Note: the PDK is modified. The flow below ran on ASAP7 with modified .lib files, in which the cells' delays, pin capacitances and power were randomly rescaled. The results are therefore not those of the original ASAP7. The other PDK files (.lef, .gds, wire RC) are unchanged.

==> config.mk <==
export PLATFORM = asap7
export DESIGN_NAME = seq_shift_add_multiplier
export DESIGN_NICKNAME = d
export VERILOG_FILES = /design/src/rtl/seq_shift_add_multiplier.sv
export SDC_FILE = /design/constraint.sdc
export NUM_CORES = 1
export LEC_CHECK = 0
export BC_NLDM_LIB_FILES = /design/modified/asap7sc7p5t_AO_RVT_FF_nldm_211120.lib /design/modified/asap7sc7p5t_INVBUF_RVT_FF_nldm_220122.lib /design/modified/asap7sc7p5t_OA_RVT_FF_nldm_211120.lib /design/modified/asap7sc7p5t_SIMPLE_RVT_FF_nldm_211120.lib /design/modified/asap7sc7p5t_SEQ_RVT_FF_nldm_220123.lib
export BUFFER_PORTS_ARGS = -buffer_cell BUFx2_ASAP7_75t_R
export CAP_MARGIN = 25
export CORE_MARGIN = 0.5
export CORE_UTILIZATION = 55
export CORNER = BC
export DETAILED_ROUTE_END_ITERATION = 10
export PLACE_DENSITY = 0.8
export SLEW_MARGIN = 20
export SYNTH_ARGS = -nofsm -noshare
export SYNTH_HDL_FRONTEND = slang
export SYNTH_SLANG_ARGS = --single-unit
==> constraint.sdc <==
# times in ps, capacitances in fF
create_clock -name clk -period 580 [get_ports clk]
set_input_delay 58 -clock clk [delete_from_list [all_inputs] [get_ports clk]]
set_output_delay 58 -clock clk [all_outputs]
set_load 5 [all_outputs]
==> src/rtl/seq_shift_add_multiplier.sv <==
// Sequential shift-add multiplier: |a|*|b| over WIDTH RUN cycles, with the product sign alongside.
// Optional EARLY_TERM_EN: finish as soon as the remaining multiplier bits are all zero.
module seq_shift_add_multiplier #(
  parameter int WIDTH = 8
) (
  input  logic               clk,
  input  logic               rst,
  input  logic               start,
  input  logic [WIDTH-1:0]   a,
  input  logic [WIDTH-1:0]   b,
  output logic               busy,
  output logic               done,
  output logic [2*WIDTH-1:0] prod_mag,
  output logic               sign_x
);
  localparam int PW = 2 * WIDTH;
  localparam int CW = $clog2(WIDTH + 1);

  typedef enum logic [1:0] {S_IDLE, S_RUN, S_DONE} state_e;

  state_e          state_q;
  logic [PW-1:0]   mcand_q, acc_q, prod_q;
  logic [WIDTH-1:0] mplier_q;
  logic [CW-1:0]   cnt_q;
  logic            sgn_q, sign_q, busy_q, done_q;

  logic [WIDTH-1:0] mag_a_d, mag_b_d, mplier_d;
  logic [PW-1:0]    acc_d;
  logic             sgn_d, last_d;

  always_comb begin
    // The most-negative operand negates to 2^(WIDTH-1), which still fits unsigned.
    mag_a_d  = a[WIDTH-1] ? (~a + WIDTH'(1)) : a;
    mag_b_d  = b[WIDTH-1] ? (~b + WIDTH'(1)) : b;
    sgn_d    = (a[WIDTH-1] ^ b[WIDTH-1]) & (|a) & (|b);
    acc_d    = mplier_q[0] ? (acc_q + mcand_q) : acc_q;
    mplier_d = mplier_q >> 1;
`ifdef EARLY_TERM_EN
    last_d   = (cnt_q == CW'(WIDTH - 1)) || (mplier_d == '0);
`else
    last_d   = (cnt_q == CW'(WIDTH - 1));
`endif
  end

  always_ff @(posedge clk) begin
    if (rst) begin
      state_q  <= S_IDLE;
      mcand_q  <= '0;
      mplier_q <= '0;
      acc_q    <= '0;
      cnt_q    <= '0;
      sgn_q    <= 1'b0;
      prod_q   <= '0;
      sign_q   <= 1'b0;
      busy_q   <= 1'b0;
      done_q   <= 1'b0;
    end else begin
      case (state_q)
        S_IDLE, S_DONE: begin
          done_q <= 1'b0;
          if (start) begin
            mcand_q  <= {{WIDTH{1'b0}}, mag_a_d};
            mplier_q <= mag_b_d;
            acc_q    <= '0;
            cnt_q    <= '0;
            sgn_q    <= sgn_d;
            busy_q   <= 1'b1;
            state_q  <= S_RUN;
          end else begin
            state_q  <= S_IDLE;
          end
        end
        S_RUN: begin
          acc_q    <= acc_d;
          mcand_q  <= mcand_q << 1;
          mplier_q <= mplier_d;
          cnt_q    <= cnt_q + CW'(1);
          if (last_d) begin
            prod_q  <= acc_d;
            sign_q  <= sgn_q;
            done_q  <= 1'b1;
            busy_q  <= 1'b0;
            state_q <= S_DONE;
          end
        end
        default: state_q <= S_IDLE;
      endcase
    end
  end

  assign busy     = busy_q;
  assign done     = done_q;
  assign prod_mag = prod_q;
  assign sign_x   = sign_q;

endmodule
==> asap7_excerpts/config.mk <==
# Some lines of asap7/config.mk
# The design's config.mk overrides what is set with ?=.
export DONT_USE_CELLS          = *x1p*_ASAP7* *xp*_ASAP7*
export DONT_USE_CELLS          += SDF* ICG*
export IO_PLACER_H             ?= M4
export IO_PLACER_V             ?= M5
export PLACE_DENSITY ?= 0.60
export MIN_ROUTING_LAYER       ?= M2
export MIN_CLK_ROUTING_LAYER   ?= M4
export MAX_ROUTING_LAYER       ?= M7
==> asap7_excerpts/tech.lef <==
# Some lines of asap7/lef/asap7_tech_1x_201209.lef
LAYER M2
  TYPE ROUTING ;
  DIRECTION HORIZONTAL ;
  WIDTH 0.018 ;
  PITCH 0.045 0.036 ;
END M2
LAYER M3
  TYPE ROUTING ;
  DIRECTION VERTICAL ;
  PITCH 0.036 ;
  WIDTH 0.018 ;
END M3
LAYER M4
  TYPE ROUTING ;
  DIRECTION HORIZONTAL ;
  PITCH 0.048 ;
  WIDTH 0.024 ;
END M4
LAYER M5
  TYPE ROUTING ;
  DIRECTION VERTICAL ;
  PITCH 0.048 ;
  WIDTH 0.024 ;
END M5
LAYER M6
  TYPE ROUTING ;
  DIRECTION HORIZONTAL ;
  PITCH 0.064 ;
  WIDTH 0.032 ;
END M6
LAYER M7
  TYPE ROUTING ;
  DIRECTION VERTICAL ;
  PITCH 0.064 ;
  WIDTH 0.032 ;
  TYPE ROUTING ;
  DIRECTION VERTICAL ;
END M7
# Some lines of asap7/lef/asap7sc7p5t_28_R_1x_220121a.lef
SITE asap7sc7p5t
  CLASS CORE ;
  SIZE 0.054 BY 0.270 ;
END asap7sc7p5t
==> asap7_excerpts/setRC.tcl <==
# Some lines of asap7/setRC.tcl
# Resistance in kohm and capacitance in fF, per um of wire. Final timing uses extracted values instead.
set_layer_rc -layer M2 -resistance 4.62311E-02 -capacitance 1.84542E-01
set_layer_rc -layer M3 -resistance 3.63251E-02 -capacitance 1.53955E-01
set_layer_rc -layer M4 -resistance 2.03083E-02 -capacitance 1.89434E-01
set_layer_rc -layer M5 -resistance 1.93005E-02 -capacitance 1.71593E-01
set_layer_rc -layer M6 -resistance 1.18619E-02 -capacitance 1.76146E-01
set_layer_rc -layer M7 -resistance 1.25311E-02 -capacitance 1.47030E-01
set_wire_rc -signal -resistance 3.23151E-02 -capacitance 1.73323E-01
set_wire_rc -clock -resistance 5.13971E-02 -capacitance 1.44549E-01
==> asap7_excerpts/modified/cells.lib <==
/* Modified .lib (not the original ASAP7 values) */
/* An excerpt, not the whole library; the values are the modified ones that the flow read. Cells:
   for some kinds of gate, the type with the most instances after synthesis of the first run. Some
   cells of the worst setup path after layout of the first run are included. Delay tables are given
   for some arcs of that path, cut to the rows and columns near its slews and loads. The other
   tables are samples, cut to their first index points. Units and nominal conditions, the same in
   each file, are given once. Other cells, attributes and tables are omitted. */
/* /design/modified/asap7sc7p5t_AO_RVT_FF_nldm_211120.lib (modified) */
library (asap7sc7p5t_AO_RVT_FF_nldm_211120) {
  delay_model : table_lookup;
  capacitive_load_unit (1,ff);
  leakage_power_unit : "1pW";
  time_unit : "1ps";
  voltage_unit : "1V";
  input_threshold_pct_fall : 50;
  input_threshold_pct_rise : 50;
  nom_voltage : 0.77;
  output_threshold_pct_fall : 50;
  output_threshold_pct_rise : 50;
  slew_lower_threshold_pct_fall : 10;
  slew_lower_threshold_pct_rise : 10;
  slew_upper_threshold_pct_fall : 90;
  slew_upper_threshold_pct_rise : 90;
  lu_table_template (delay_template_7x7_x1) {
    variable_1 : input_net_transition;
    variable_2 : total_output_net_capacitance;
  }
  cell (AO21x1_ASAP7_75t_R) {
    area : 0.08748;
    leakage_power () {
      value : 135.325;
    }
    pin (Y) {
      direction : output;
      function : "(A1 * A2) + (B)";
      timing () {
        related_pin : "A1";
        timing_sense : positive_unate;
        timing_type : combinational;
        cell_rise (delay_template_7x7_x1) {
          index_1 ("5, 10, 20");
          index_2 ("0.72, 1.44, 2.88");
          values ( \
            "9.10607, 10.7859, 13.7949", \
            "9.75446, 11.4371, 14.442", \
            "10.828, 12.5414, 15.5783" \
          );
        }
      }
    }
    pin (A1) {
      direction : input;
      capacitance : 0.936212;
      rise_capacitance : 0.936212;
      fall_capacitance : 0.923511;
    }
    pin (A2) {
      direction : input;
      capacitance : 0.957601;
      rise_capacitance : 0.957601;
      fall_capacitance : 0.957342;
    }
    pin (B) {
      direction : input;
      capacitance : 0.958039;
      rise_capacitance : 0.946495;
      fall_capacitance : 0.958039;
    }
  }
}
/* /design/modified/asap7sc7p5t_INVBUF_RVT_FF_nldm_220122.lib (modified) */
library (asap7sc7p5t_INVBUF_RVT_FF_nldm_211120) {
  lu_table_template (delay_template_7x7_x1) {
    variable_1 : input_net_transition;
    variable_2 : total_output_net_capacitance;
  }
  cell (BUFx2_ASAP7_75t_R) {
    area : 0.0729;
    leakage_power () {
      value : 110.463;
    }
    pin (Y) {
      direction : output;
      function : "A";
    }
    pin (A) {
      direction : input;
      capacitance : 0.600124;
      rise_capacitance : 0.600124;
      fall_capacitance : 0.599774;
    }
  }
  cell (BUFx3_ASAP7_75t_R) {
    area : 0.08748;
    pin (Y) {
      direction : output;
      function : "A";
      timing () {
        related_pin : "A";
        timing_sense : positive_unate;
        timing_type : combinational;
        cell_fall (delay_template_7x7_x1) {
          index_1 ("10, 20, 40");
          index_2 ("23.04, 46.08, 92.16");
          values ( \
            "31.3599, 48.9067, 83.8869", \
            "34.3892, 51.9175, 86.9118", \
            "39.2602, 56.7977, 91.7541" \
          );
        }
      }
    }
    pin (A) {
      direction : input;
      capacitance : 0.721254;
      rise_capacitance : 0.721101;
      fall_capacitance : 0.721254;
    }
  }
  cell (INVx1_ASAP7_75t_R) {
    area : 0.04374;
    leakage_power () {
      value : 45.0104;
    }
    pin (Y) {
      direction : output;
      function : "!A";
      timing () {
        related_pin : "A";
        timing_sense : negative_unate;
        timing_type : combinational;
        cell_rise (delay_template_7x7_x1) {
          index_1 ("20, 40, 80");
          index_2 ("2.88, 5.76, 11.52, 23.04");
          values ( \
            "12.538, 18.4688, 30.1951, 53.6275", \
            "16.7237, 23.8747, 35.7869, 59.313", \
            "22.5116, 32.1386, 46.5609, 70.17" \
          );
        }
      }
    }
    pin (A) {
      direction : input;
      capacitance : 0.820459;
      rise_capacitance : 0.820414;
      fall_capacitance : 0.820459;
    }
  }
}
/* /design/modified/asap7sc7p5t_OA_RVT_FF_nldm_211120.lib (modified) */
library (asap7sc7p5t_OA_RVT_FF_nldm_211120) {
  lu_table_template (delay_template_7x7_x1) {
    variable_1 : input_net_transition;
    variable_2 : total_output_net_capacitance;
  }
  cell (OA21x2_ASAP7_75t_R) {
    area : 0.10206;
    leakage_power () {
      value : 254.545;
    }
    pin (Y) {
      direction : output;
      function : "(A1 * B) + (A2 * B)";
      timing () {
        related_pin : "A1";
        timing_sense : positive_unate;
        timing_type : combinational;
        cell_rise (delay_template_7x7_x1) {
          index_1 ("5, 10");
          index_2 ("1.44, 2.88, 5.76");
          values ( \
            "13.4131, 15.5833, 19.3007", \
            "14.6664, 16.8371, 20.5516" \
          );
        }
      }
    }
    pin (A1) {
      direction : input;
      capacitance : 0.878067;
      rise_capacitance : 0.86637;
      fall_capacitance : 0.878067;
    }
    pin (A2) {
      direction : input;
      capacitance : 0.920856;
      rise_capacitance : 0.920856;
      fall_capacitance : 0.920758;
    }
    pin (B) {
      direction : input;
      capacitance : 0.903576;
      rise_capacitance : 0.903576;
      fall_capacitance : 0.893538;
    }
  }
}
/* /design/modified/asap7sc7p5t_SIMPLE_RVT_FF_nldm_211120.lib (modified) */
library (asap7sc7p5t_SIMPLE_RVT_FF_nldm_250407) {
  lu_table_template (delay_template_7x7) {
    variable_1 : input_net_transition;
    variable_2 : total_output_net_capacitance;
  }
  power_lut_template (power_template_7x7) {
    variable_1 : input_transition_time;
    variable_2 : total_output_net_capacitance;
  }
  cell (AND2x2_ASAP7_75t_R) {
    area : 0.08748;
    cell_leakage_power : 180.037;
    leakage_power () {
      value : 180.037;
    }
    pin (Y) {
      direction : output;
      function : "(A * B)";
      internal_power () {
        related_pin : "B";
        rise_power (power_template_7x7) {
          index_1 ("5, 10, 20");
          index_2 ("1.44, 2.88, 5.76");
          values ( \
            "0.358034, 0.36999, 0.381498", \
            "0.35262, 0.363071, 0.375743", \
            "0.345807, 0.352271, 0.365845" \
          );
        }
      }
    }
    pin (A) {
      direction : input;
      capacitance : 0.582493;
      rise_capacitance : 0.582493;
      fall_capacitance : 0.570863;
    }
    pin (B) {
      direction : input;
      capacitance : 0.594321;
      rise_capacitance : 0.593423;
      fall_capacitance : 0.594321;
    }
  }
  cell (AND4x1_ASAP7_75t_R) {
    area : 0.10206;
    pin (Y) {
      direction : output;
      function : "(A * B * C * D)";
      timing () {
        related_pin : "B";
        timing_sense : positive_unate;
        timing_type : combinational;
        cell_rise (delay_template_7x7) {
          index_1 ("80, 160");
          index_2 ("0.72, 1.44");
          values ( \
            "28.4827, 31.2683", \
            "34.7974, 37.7009" \
          );
        }
      }
    }
    pin (A) {
      direction : input;
      capacitance : 0.677318;
      rise_capacitance : 0.67608;
      fall_capacitance : 0.677318;
    }
    pin (B) {
      direction : input;
      capacitance : 0.632275;
      rise_capacitance : 0.632275;
      fall_capacitance : 0.621415;
    }
    pin (C) {
      direction : input;
      capacitance : 0.630474;
      rise_capacitance : 0.630474;
      fall_capacitance : 0.618651;
    }
    pin (D) {
      direction : input;
      capacitance : 0.648958;
      rise_capacitance : 0.648958;
      fall_capacitance : 0.636383;
    }
  }
  cell (MAJx2_ASAP7_75t_R) {
    area : 0.13122;
    cell_leakage_power : 293.89;
    leakage_power () {
      value : 293.89;
    }
    pin (Y) {
      direction : output;
      function : "(A * B) + (A * C) + (B * C)";
      timing () {
        related_pin : "A";
        timing_sense : positive_unate;
        timing_type : combinational;
        cell_rise (delay_template_7x7) {
          index_1 ("5, 10, 20");
          index_2 ("1.44, 2.88");
          values ( \
            "17.7505, 20.4968", \
            "19.2933, 22.0353", \
            "22.345, 25.0789" \
          );
        }
      }
    }
    pin (A) {
      direction : input;
      capacitance : 0.66669;
      rise_capacitance : 0.66669;
      fall_capacitance : 0.666381;
    }
    pin (B) {
      direction : input;
      capacitance : 1.26321;
      rise_capacitance : 1.25205;
      fall_capacitance : 1.26321;
    }
    pin (C) {
      direction : input;
      capacitance : 1.08783;
      rise_capacitance : 1.08526;
      fall_capacitance : 1.08783;
    }
  }
  cell (NAND2x1_ASAP7_75t_R) {
    area : 0.08748;
    cell_leakage_power : 177.445;
    leakage_power () {
      value : 177.445;
    }
    pin (Y) {
      direction : output;
      function : "(!A) + (!B)";
      timing () {
        related_pin : "B";
        timing_sense : negative_unate;
        timing_type : combinational;
        cell_fall (delay_template_7x7) {
          index_1 ("10, 20, 40");
          index_2 ("0.72, 1.44");
          values ( \
            "6.09031, 7.88591", \
            "7.37594, 9.7595", \
            "8.83357, 12.0323" \
          );
        }
      }
    }
    pin (A) {
      direction : input;
      capacitance : 1.08977;
      rise_capacitance : 1.08977;
      fall_capacitance : 1.05576;
    }
    pin (B) {
      direction : input;
      capacitance : 1.09136;
      rise_capacitance : 1.08973;
      fall_capacitance : 1.09136;
    }
  }
  cell (NOR2x1_ASAP7_75t_R) {
    area : 0.08748;
    cell_leakage_power : 61.011;
    leakage_power () {
      value : 61.011;
    }
    pin (Y) {
      direction : output;
      function : "(!A * !B)";
      timing () {
        related_pin : "A";
        timing_sense : negative_unate;
        timing_type : combinational;
        cell_rise (delay_template_7x7) {
          index_1 ("5, 10, 20");
          index_2 ("0.72, 1.44, 2.88");
          values ( \
            "6.93307, 8.86336, 12.6387", \
            "8.1784, 10.1703, 13.9646", \
            "9.78279, 12.1577, 16.3737" \
          );
        }
      }
    }
    pin (A) {
      direction : input;
      capacitance : 1.19838;
      rise_capacitance : 1.15803;
      fall_capacitance : 1.19838;
    }
    pin (B) {
      direction : input;
      capacitance : 1.21461;
      rise_capacitance : 1.21461;
      fall_capacitance : 1.21245;
    }
  }
  cell (OR3x1_ASAP7_75t_R) {
    area : 0.08748;
    cell_leakage_power : 100.473;
    leakage_power () {
      value : 100.473;
    }
    pin (Y) {
      direction : output;
      function : "(A) + (B) + (C)";
    }
    pin (A) {
      direction : input;
      capacitance : 0.764823;
      rise_capacitance : 0.764823;
      fall_capacitance : 0.763386;
    }
    pin (B) {
      direction : input;
      capacitance : 0.717429;
      rise_capacitance : 0.703708;
      fall_capacitance : 0.717429;
    }
    pin (C) {
      direction : input;
      capacitance : 0.756134;
      rise_capacitance : 0.740801;
      fall_capacitance : 0.756134;
    }
  }
  cell (OR4x1_ASAP7_75t_R) {
    area : 0.10206;
    pin (Y) {
      direction : output;
      function : "(A) + (B) + (C) + (D)";
      timing () {
        related_pin : "C";
        timing_sense : positive_unate;
        timing_type : combinational;
        cell_fall (delay_template_7x7) {
          index_1 ("80, 160");
          index_2 ("11.52, 23.04");
          values ( \
            "66.5259, 93.9025", \
            "75.5511, 103.096" \
          );
        }
      }
    }
    pin (A) {
      direction : input;
      capacitance : 0.768608;
      rise_capacitance : 0.768608;
      fall_capacitance : 0.766795;
    }
    pin (B) {
      direction : input;
      capacitance : 0.717965;
      rise_capacitance : 0.704508;
      fall_capacitance : 0.717965;
    }
    pin (C) {
      direction : input;
      capacitance : 0.716431;
      rise_capacitance : 0.701609;
      fall_capacitance : 0.716431;
    }
    pin (D) {
      direction : input;
      capacitance : 0.737618;
      rise_capacitance : 0.721504;
      fall_capacitance : 0.737618;
    }
  }
  cell (XOR2x2_ASAP7_75t_R) {
    area : 0.16038;
    cell_leakage_power : 299.668;
    leakage_power () {
      value : 299.668;
    }
    pin (Y) {
      direction : output;
      function : "(A * !B) + (!A * B)";
      timing () {
        related_pin : "A";
        timing_sense : non_unate;
        timing_type : combinational;
        cell_rise (delay_template_7x7) {
          index_1 ("5, 10, 20");
          index_2 ("1.44, 2.88");
          values ( \
            "21.1238, 23.4879", \
            "22.4656, 24.8335", \
            "24.7992, 27.1691" \
          );
        }
      }
      internal_power () {
        related_pin : "B";
        rise_power (power_template_7x7) {
          index_1 ("5, 10");
          index_2 ("1.44, 2.88, 5.76");
          values ( \
            "1.40459, 1.41926, 1.44346", \
            "1.39129, 1.40892, 1.42808" \
          );
        }
      }
    }
    pin (A) {
      direction : input;
      capacitance : 1.20495;
      rise_capacitance : 1.11165;
      fall_capacitance : 1.20495;
    }
    pin (B) {
      direction : input;
      capacitance : 1.30891;
      rise_capacitance : 1.30891;
      fall_capacitance : 1.30099;
    }
  }
}
/* /design/modified/asap7sc7p5t_SEQ_RVT_FF_nldm_220123.lib (modified) */
library (asap7sc7p5t_SEQ_RVT_FF_nldm_220123) {
  lu_table_template (delay_template_7x7) {
    variable_1 : input_net_transition;
    variable_2 : total_output_net_capacitance;
  }
  power_lut_template (passive_power_template_7x1) {
    variable_1 : input_transition_time;
  }
  cell (DFFHQNx1_ASAP7_75t_R) {
    area : 0.2916;
    leakage_power () {
      value : 400.857;
    }
    pin (QN) {
      direction : output;
      function : "IQN";
      timing () {
        related_pin : "CLK";
        timing_sense : non_unate;
        timing_type : rising_edge;
        cell_fall (delay_template_7x7) {
          index_1 ("20, 40");
          index_2 ("2.88, 5.76");
          values ( \
            "37.56, 44.8268", \
            "40.7743, 48.0409" \
          );
        }
      }
    }
    pin (CLK) {
      direction : input;
      capacitance : 0.657733;
      rise_capacitance : 0.651986;
      fall_capacitance : 0.657733;
      internal_power () {
        when : "(!D * !QN)";
        fall_power (passive_power_template_7x1) {
          index_1 ("5, 10");
          values ( \
            "0.715339, 0.709565" \
          );
        }
      }
    }
    pin (D) {
      direction : input;
      capacitance : 0.782901;
      rise_capacitance : 0.782901;
      fall_capacitance : 0.780263;
    }
    ff (IQN,IQNN) {
      clocked_on : "CLK";
      next_state : "!D";
    }
  }
}
Results with the modified .lib:
# Yosys cells after proc, flatten, opt, wreduce, memory -nomap -nowiden
# Cells that the tools add are included.
[word_totals] reg_bits=66 latch_bits=0 mem_bits_rw=0 rom_bits=0 out_inout_bits=19 memories=0
[op_classes] add_sub_neg=4 n_mul=0 n_div=0 n_lt_le_gt_ge=0 n_eq_ne=5 n_shift=0 n_mux=19 bitwise_logic=5 reduce_logical=10
[op_table] op="$pmux W16 S2" n=2
[op_table] op="$mux W16" n=3
[op_table] op="$mux W8" n=3
[op_table] op="$add A16 B16 Y16" n=1
[op_table] op="$add A8 B1 Y8 const B" n=2
[op_table] op="$not A8 Y8" n=2
[op_table] op="$pmux W8 S2" n=1
[op_table] op="$reduce_or A8 Y1" n=2
[op_table] op="$pmux W4 S2" n=1
[op_table] op="$reduce_and A2 Y1" n=4
[op_table] op="$add A4 B1 Y4 const B" n=1
[op_table] op="$eq A4 B3 Y1 const B" n=1
[op_table] op="$mux W1" n=4
[op_table] op="$mux W4" n=1
[op_table] op="$ne A2 B2 Y1 const B" n=2
[op_table] op="$pmux W1 S2" n=2
[op_table] op="$pmux W2 S2" n=1
[op_table] op="$reduce_and A3 Y1" n=1
[op_table] op="$and A1 B1 Y1" n=2
[op_table] op="$eq A2 B1 Y1 const B" n=1
[op_table] op="$eq A2 B2 Y1 const B" n=1
[op_table] op="$logic_not A2 Y1" n=1
[op_table] op="$mux W2" n=1
[op_table] op="$reduce_bool A2 Y1" n=1
[op_table] op="other kinds (2)" n=2

# Logic depth before layout (Yosys ltp)
# Gate-level depths: netlist of the first run.
[logic_depth] ltp_word=5 ltp_mapped=10 mapped_depth_nobuf=9

# Worst setup path before layout of the first run
# Ideal clock, no wire load.
[synth_path] kind="register -> register" startpoint="register acc_q[0]" endpoint="register acc_q[10]" t_arrival_ps=233.2 path_slack_ps=334.4 path_stages_with_launch=10 period_less_slack_ps=245.6 path_cell_list="DFFHQNx1 -> NOR2x1 -> FAx1 -> MAJx2 -> MAJx2 -> OA21x2 -> OA31x2 -> XNOR2x2 -> AND5x1 -> OR3x1"
[synth_via] elab_chain_len=3
[synth_rtl] item="start, declared" line="22" text="logic [PW-1:0] mcand_q, acc_q, prod_q;"
[synth_rtl] item="start signal, assigned" line="50" text="acc_q <= '0;"
[synth_rtl] item="start signal, assigned" line="64" text="acc_q <= '0;"
[synth_rtl] item="start signal, assigned" line="74" text="acc_q <= acc_d;"
[synth_rtl] item="$add A16 B16 Y16" line="36" text="acc_d = mplier_q[0] ? (acc_q + mcand_q) : acc_q;"
[synth_rtl] item="$mux W16" line="36"
[synth_rtl] item="$pmux W16 S2" line="58" text="case (state_q)"
# No other way between the ends.
# A chain may end at the register's enable or synchronous reset.

# Final worst setup path of the first run
[layout_path] startpoint="register state_q[0]" endpoint="register prod_q[15] (netlist: prod_mag[15])"
[layout_via] elab_chain_len=2
[layout_rtl] item="start, declared" line="21" text="state_e state_q;"
[layout_rtl] item="start signal, assigned" line="47" text="state_q <= S_IDLE;"
[layout_rtl] item="start signal, assigned" line="68" text="state_q <= S_RUN;"
[layout_rtl] item="start signal, assigned" line="70" text="state_q <= S_IDLE;"
[layout_rtl] item="$eq A2 B1 Y1" line="58"
[layout_rtl] item="$reduce_and A2 Y1 (no line)"
[layout_rtl] item="end signal, assigned" line="53" text="prod_q <= '0;"
[layout_rtl] item="end signal, assigned" line="79" text="prod_q <= acc_d;"
[layout_rtl] item="end, declared" line="22"
# No other way between the ends.

# Cells and area after synthesis of the first run, for the excerpt's cell types
[synth_cell_usage] lib_cell="DFFHQNx1" n=66 total_area_um2=19.246
[synth_cell_usage] lib_cell="INVx1" n=50 total_area_um2=2.187
[synth_cell_usage] lib_cell="BUFx2" n=40 total_area_um2=2.916
[synth_cell_usage] lib_cell="AND2x2" n=37 total_area_um2=3.237
[synth_cell_usage] lib_cell="NAND2x1" n=35 total_area_um2=3.062
[synth_cell_usage] lib_cell="OR3x1" n=33 total_area_um2=2.887
[synth_cell_usage] lib_cell="OA21x2" n=29 total_area_um2=2.960
[synth_cell_usage] lib_cell="AO21x1" n=27 total_area_um2=2.362
[synth_cell_usage] lib_cell="NOR2x1" n=24 total_area_um2=2.100
[synth_cell_usage] lib_cell="XOR2x2" n=23 total_area_um2=3.689
[synth_cell_usage] lib_cell="MAJx2" n=12 total_area_um2=1.575
[synth_cell_usage] lib_cell="OR4x1" n=11 total_area_um2=1.123
[synth_cell_usage] lib_cell="AND4x1" n=10 total_area_um2=1.021
[synth_cell_usage] lib_cell="BUFx3" n=4 total_area_um2=0.350
[synth_cell_usage] lib_cell="types not in the excerpt (22)" n=121 total_area_um2=15.863
[synth_cell_usage] lib_cell="total" n=522 total_area_um2=64.575

# Cell delays on the worst setup path of the routed design of the first run
# With extracted wires. A load is pins plus wire; the timer also models wire resistance, so a delay can differ from the table's value at that load.
[layout_launch] kind="register -> register" launch_clock_arrival_ps=47.0
[layout_arcs] lib_cell="DFFHQNx1" arc="CLK -> QN" edge_in_out="rise -> fall" input_wire_delay_ps=0.0 input_slew_ps=20.4 output_load_fF=5.06 arc_delay_ps=43.0
[layout_arcs] lib_cell="INVx1" arc="A -> Y" edge_in_out="fall -> rise" input_wire_delay_ps=0.2 input_slew_ps=30.1 output_load_fF=5.55 arc_delay_ps=20.4
[layout_arcs] lib_cell="NAND2x1" arc="B -> Y" edge_in_out="rise -> fall" input_wire_delay_ps=0.5 input_slew_ps=30.7 output_load_fF=0.87 arc_delay_ps=8.7
[layout_arcs] lib_cell="BUFx3" arc="A -> Y" edge_in_out="fall -> fall" input_wire_delay_ps=0.1 input_slew_ps=11.4 output_load_fF=52.98 arc_delay_ps=49.1
[layout_arcs] lib_cell="OR4x1" arc="C -> Y" edge_in_out="fall -> fall" input_wire_delay_ps=7.5 input_slew_ps=100.9 output_load_fF=13.14 arc_delay_ps=71.6
[layout_arcs] lib_cell="INVx1" arc="A -> Y" edge_in_out="fall -> rise" input_wire_delay_ps=1.6 input_slew_ps=76.1 output_load_fF=18.43 arc_delay_ps=57.9
[layout_arcs] lib_cell="AND4x1" arc="B -> Y" edge_in_out="rise -> rise" input_wire_delay_ps=3.0 input_slew_ps=97.7 output_load_fF=0.84 arc_delay_ps=30.3
[layout_arcs] lib_cell="OR3x1" arc="A -> Y" edge_in_out="rise -> rise" input_wire_delay_ps=0.1 input_slew_ps=11.4 output_load_fF=0.87 arc_delay_ps=12.2
[layout_capture] t_arrival_ps=353.4 required_time_ps=620.5 path_slack_ps=267.1

Results with the modified .lib:
==> impl_metrics.ini, run 1 <==
[critical_path]
critical_path_class = flop to flop
crit_start = state_q[0]
reg2reg_slack_ps = 267
reg2reg_to = prod_mag[15]
cp_max_fo = 33
cp-end-kind = flop
reg2reg_depth = 7
worst_setup_path_start_kind = flop
worstPathArrival_ps = 353
critPathRequiredTime_ps = 621
reg2reg_from = state_q[0]
endpoint = prod_mag[15]

[pwr]
power_w = 0.0003930
vdd_drop_max_uv = 2603
p_per_area_nw_per_um2 = 5756
intPower_w = 0.0002656
clockPowerShare_pct = 37.7
switchingPower_w = 0.0001273
seq_power_share_pct = 46.3
p_leak_nw = 90.78
switching_share_pct = 32.39
combPwrFrac_pct = 16.0

[finish]
fin_cells = 609
area_growth_pct = 5.735
layout-drive-gt1-share_pct = 37.85
insertedDiodeCount = 0
fillers = 608
fin_util_pct = 60.34
final_nets = 546

[clocking]
path_clk_slew_ps = 20
h-tree-depth = 3
cts_tree = done
clock_path_buffers = 2
clk_latency_ps = 48
post-cts-setup-buffers = 0
root_buffer = BUFx4
clock_sinks = 66
post_cts_resized = 0
hold_buffers = 0
numCtsBuffers = 9

[logic_synthesis]
synthAdderAreaFrac_pct = 2.755
synth_top_cell_area_share_pct = 29.80
synth_cell_types = 36
synth_xor_area_share_pct = 10.70
synth_top_area_cell = DFFHQNx1
ys_dominant_reg_cell = DFFHQNx1
synth_warnings = 1
synth-simple-area-share_pct = 25.63
synth_most_common_cell = DFFHQNx1
yosys-top-cells-area = DFFHQNx1 (30%), XOR2x2 (5.7%), OAI22x1 (5.6%)
synth-async-reset-ratio_pct = 0
synth.cell_area_um2 = 64.58
synth_area_per_cell_um2 = 0.1237
synthTopCellsByCount = DFFHQNx1 (66), INVx1 (50), BUFx2 (40)
synth_compound_area_share_pct = 21.99
ys_ff_latch = 66
synth_comb_area_leader = simple AND/OR/NAND/NOR gates
syn_nets = 542
postSynthCellCount = 522
ys_seq_area_share_pct = 29.80

[floorplanning]
core_area_um2 = 113.2
chipHeight_um = 11.84
boundaryPins = 38
dieArea_um2 = 140.1
core.rowCount = 39
fp.dieW_um = 11.84
start_util_pct = 57.07

[status]
status = completed

[detailed_routing]
drc = 0
finalWirelength_um = 1123
drt_iter0_markers = 114
dr.pass1.iters = 4
vias_per_cell = 7.360
wl_per_cell_um = 1.844
drtAntennaViolNets = 0
via_count = 4482

[grt]
grt_max_degree = 40
grtUsagem3_pct = 21.42
track_usage_pct = 10.31
grt_pass1_vias = 4196
use_m2_pct = 23.52
grt_util_m4_pct = 2.852
grt_pass1_wl_um = 1858
globalRoute.busiestLayer = M2
grt_overflow = 0

[timing]
worstMarginPinSlew_ps = 164.2
relSlewSlack_pct = 48.70
period_minus_slack_ps = 312.9
setup_viol = 0
setup-tns-final_ps = 0
drv_slew = 0
fin_skew_ps = 4.437
fin_crit_sh_pct = 53.95
fin_hold_ws_ps = 33.21
max_freq_ghz = 3.196
rsz0062_at_grt = false
hold_viol = 0

[placed_design]
place_congestion = 0.5878
placedCellCount = 593
io_buffers = 37
hpwl_um = 817.7

[worst_hold_path]
min_from = prod_mag[4]
hold_path_class = flop to flop

[run]
maxCapViolCount = 0
## metal layers
layer | share of wire, % | wire length (um)
M2 | 38 | 431
M3 | 50 | 566
M4 | 9.3 | 104
M5 | 1.8 | 20
M6 | 0 | 0
M7 | 0 | 0
## cells by family (layout without fill, tap and decap cells)
group,Yosys count,after routing
flops,66,66
fa+ha+maj,13,13
compound gates,121,121
xor+xnor,43,43
simple gates,182,182
buf+inv,97,106
## placed cells by master, fill, tap and decap left out, types with 24 or more instances in the layout
| cell type | n |
|---|---|
| OAI22x1 | 25 |
| AO21x1 | 27 |
| NOR2x1 | 24 |
| NAND2x1 | 35 |
| AND2x2 | 37 |
| INVx1 | 50 |
| OR3x1 | 33 |
| OA21x2 | 29 |
| BUFx2 | 37 |
| DFFHQNx1 | 66 |
## layout make-up
| class | count | area, um^2 | share of cell area [%] |
|---|---|---|---|
| tap | 78 | 2.274 | 3.331 |
| multi-input combinational | 359 | 39.44 | 57.76 |
| clock buffer | 11 | 1.341 | 1.965 |
| timing repair buffer | 40 | 3.339 | 4.890 |
| inverter | 50 | 2.187 | 3.203 |
| sequential | 66 | 19.25 | 28.19 |
| clock inverter | 5 | 0.4520 | 0.6620 |
## through the flow
step	instance area, um^2	worst slack (ps)
floorplan	64.57	334.4
global placement	65.93	276.5
detailed placement	66.48	268.9
CTS	68.28	270.2
global route	68.28	257.1
finish	68.28	267.1
## registers in the layout (all words and copies together) (netlist names)
register	cells
acc_q	16
sign_x	1
prod_mag	16
busy	1
state_q	2
sgn_q	1
mplier_q	8
done	1
mcand_q	16
cnt_q	4
## worst max-delay path, cell delays in order, from the launching register on
cell and delay, ps:
DFFHQNx1 43, INVx1 20, NAND2x1 9, BUFx3 49
OR4x1 72, INVx1 58, AND4x1 30, OR3x1 12
## how the worst min path moves through the flow
stage | to | depth (start not counted) | slack (ps)
floorplan | prod_mag[4] | 1 | 30
global placement | prod_mag[4] | 1 | 33
detailed placement | prod_mag[5] | 1 | 32
CTS | prod_mag[5] | 1 | 33
global route | prod_mag[5] | 1 | 34
finish | prod_mag[4] | 1 | 33
## power groups by stage
stage / Sequential (W) / Clock, W / Combinational [W]
after floorplan: 0.000183 / 0 / 0.0000619
after global placement: 0.000188 / 0 / 0.0000589
after detailed placement: 0.000189 / 0 / 0.0000629
after CTS: 0.000182 / 0.000150 / 0.0000629
after global routing: 0.000182 / 0.000155 / 0.0000653
final: 0.000182 / 0.000148 / 0.0000628
No activity file was read; power rests on OpenSTA's default activity.
==> inputs of run 2 (changes only) <==
- ABC_AREA: unset -> 1
- clock period: 580 -> 325 ps (I/O delays scaled with it)
Results with the modified .lib:
==> impl_metrics.ini, run 2 <==
[status]
status = completed

[detailed_routing]
wl_per_cell_um = 1.801
drtAntennaViolNets = 0
drc = 0
via_count = 4588
drt_iter0_markers = 63
vias_per_cell = 6.827
dr.pass1.iters = 4
finalWirelength_um = 1210

[finish]
final_nets = 607
mostFrequentLayoutCells = INVx1 (95), DFFHQNx1 (66), AOI21x1 (49), NOR2x1 (40), AND2x2 (40)
fin_area_um2 = 71.94
register_area_um2 = 19.25
insertedDiodeCount = 0
final_common_cell = INVx1
layout-drive-gt1-share_pct = 31.08
area_growth_pct = 8.060
multi_input_area_um2 = 40.68
fillers = 618

[grt]
grt_pass1_wl_um = 2045
grt_pass1_vias = 4490
track_usage_pct = 10.83
grt_max_degree = 39
grt_overflow = 0

[placed_design]
pre_cts_ws_ps = 73.71
place_congestion = 0.5628
placed_cell_area_um2 = 69.87
hpwl_um = 939.9
io_buffers = 37

[timing]
setup-tns-final_ps = 0
rsz0062_at_grt = false
fin_crit_sh_pct = 80.00
setup_viol = 0
hold_viol = 0
period_minus_slack_ps = 260.0
relSlewSlack_pct = 52.06
max_freq_ghz = 3.846
worst_slack_ps = 65.01
fin_skew_ps = 3.110
drv_slew = 0
worstMarginPinSlew_ps = 153.4
fin_hold_ws_ps = 11.48

[logic_synthesis]
synth_top_cell_area_share_pct = 28.91
synth_most_common_cell = INVx1
synth_warnings = 1
ys_ff_latch = 66
postSynthCellCount = 561
yosys-top-cells-area = DFFHQNx1 (29%), AOI21x1 (8.6%), INVx1 (6.2%)
ys_dominant_reg_cell = DFFHQNx1
synth_cell_types = 35
syn_nets = 581
synth_area_per_cell_um2 = 0.1187
ys_seq_area_share_pct = 28.91
synthTopCellsByCount = INVx1 (95), DFFHQNx1 (66), AOI21x1 (49)
synth.cell_area_um2 = 66.57
synth_top_area_cell = DFFHQNx1
synth-async-reset-ratio_pct = 0

[clocking]
root_buffer = BUFx4
numCtsBuffers = 9
h-tree-depth = 3
clock_path_buffers = 2
cts_tree = done
post-cts-setup-buffers = 0
clk_latency_ps = 47
path_clk_slew_ps = 20
hold_buffers = 0
post_cts_resized = 0
clock_sinks = 66

[critical_path]
slowest_delay_ps = 52
crit_chain = INVx2 -> AND2x2 -> AND2x2 -> NOR2x1 -> INVx1 -> OAI22x1
cp_slowest_cell = AND2x2
critPathRequiredTime_ps = 362
worstPathArrival_ps = 297
worst_setup_path_start_kind = flop
worst-path-buf-inv = 2
path_common_cell = AND2x2
crit_family = simple AND/OR/NAND/NOR gates
cp_max_fo = 28
cp-end-kind = flop
critical_path_class = flop to flop

[floorplanning]
dieArea_um2 = 144.0
core.rowCount = 40
boundaryPins = 38
core_area_um2 = 117.8
start_util_pct = 56.51
chipHeight_um = 12.00
fp.dieW_um = 12.00

[pwr]
p_leak_nw = 92.67
vdd_drop_max_uv = 3905
p_per_area_nw_per_um2 = 10130

[run]
maxCapViolCount = 0

[worst_hold_path]
hold_path_class = primary input to flop
==> run 2: cell count changes in the layout (fill, tap and decap cells not counted), sizes merged, moves of 8 or more <==
cell   change
OR4       -11
AND4       -8
MAJ       -12
XNOR2     -12
OA21       -9
OR3       -35
NOR2      +21
OAI22     -23
AO32      +19
INV       +51
OAI21     +27
AOI21     +45
NAND2     +11
==> run 2: stage by stage <==
step	cells	util, %	total power, W
global placement	656	59.31	0.0004394
global route	672	61.06	0.0007452
floorplan	561	-	0.0004284
finish	672	61.06	0.0007291
CTS	672	61.06	0.0007311
detailed placement	656	59.31	0.0004409
==> run 2: layer usage <==
| layer | wire, um | track usage [%] | part of all wire (%) | up-vias |
|---|---|---|---|---|
| M3 | 623 | 22.57 | 51 | 224 |
| M7 | 0 | 0 | 0 | - |
| M6 | 0 | 0 | 0 | 0 |
| M4 | 93 | 2.393 | 7.7 | 37 |
| M5 | 32 | 3.312 | 2.6 | 0 |
| M1 | - | - | - | 1879 |
| M2 | 462 | 24.38 | 38 | 2448 |
==> run 2: final timing paths <==
path,start,end,cells after the start,slack (ps)
max,state_q[0],sign_x,6,65
min,start,mcand_q[0],3,11
max reg2reg,state_q[0],sign_x,6,65
min reg2reg,prod_mag[11],prod_mag[11],1,31
==> run 2: report_power, final <==
part / internal, W / switching (W)
combinational: 0.0000366 / 0.0000760
sequential: 0.000308 / 0.00000801
clock: 0.000152 / 0.000148
==> run 2: cell families after synthesis <==
| logic type | Yosys count | synth area share [%] |
|---|---|---|
| fa+ha+maj | 1 | 0.3066 |
| buf+inv | 128 | 9.987 |
| xor+xnor | 31 | 7.512 |
| flops | 66 | 28.91 |
| simple gates | 153 | 22.56 |
| compound gates | 182 | 30.73 |
==> run 2: area by class of cell <==
type	count	area share [%]
multi-input combinational	367	56.55
sequential	66	26.75
inverter	102	6.344
timing repair buffer	41	4.236
tap	80	3.243
clock buffer	12	2.371
clock inverter	4	0.5067
==> run 2: worst register-to-register path, delay by kind of cell (launching register included) <==
kind | cells | stage delay [ps]
AOI/OAI and AO/OA | 1 | 16
buffers and inverters | 2 | 67
DFF | 1 | 39
and+or+nand+nor | 3 | 129
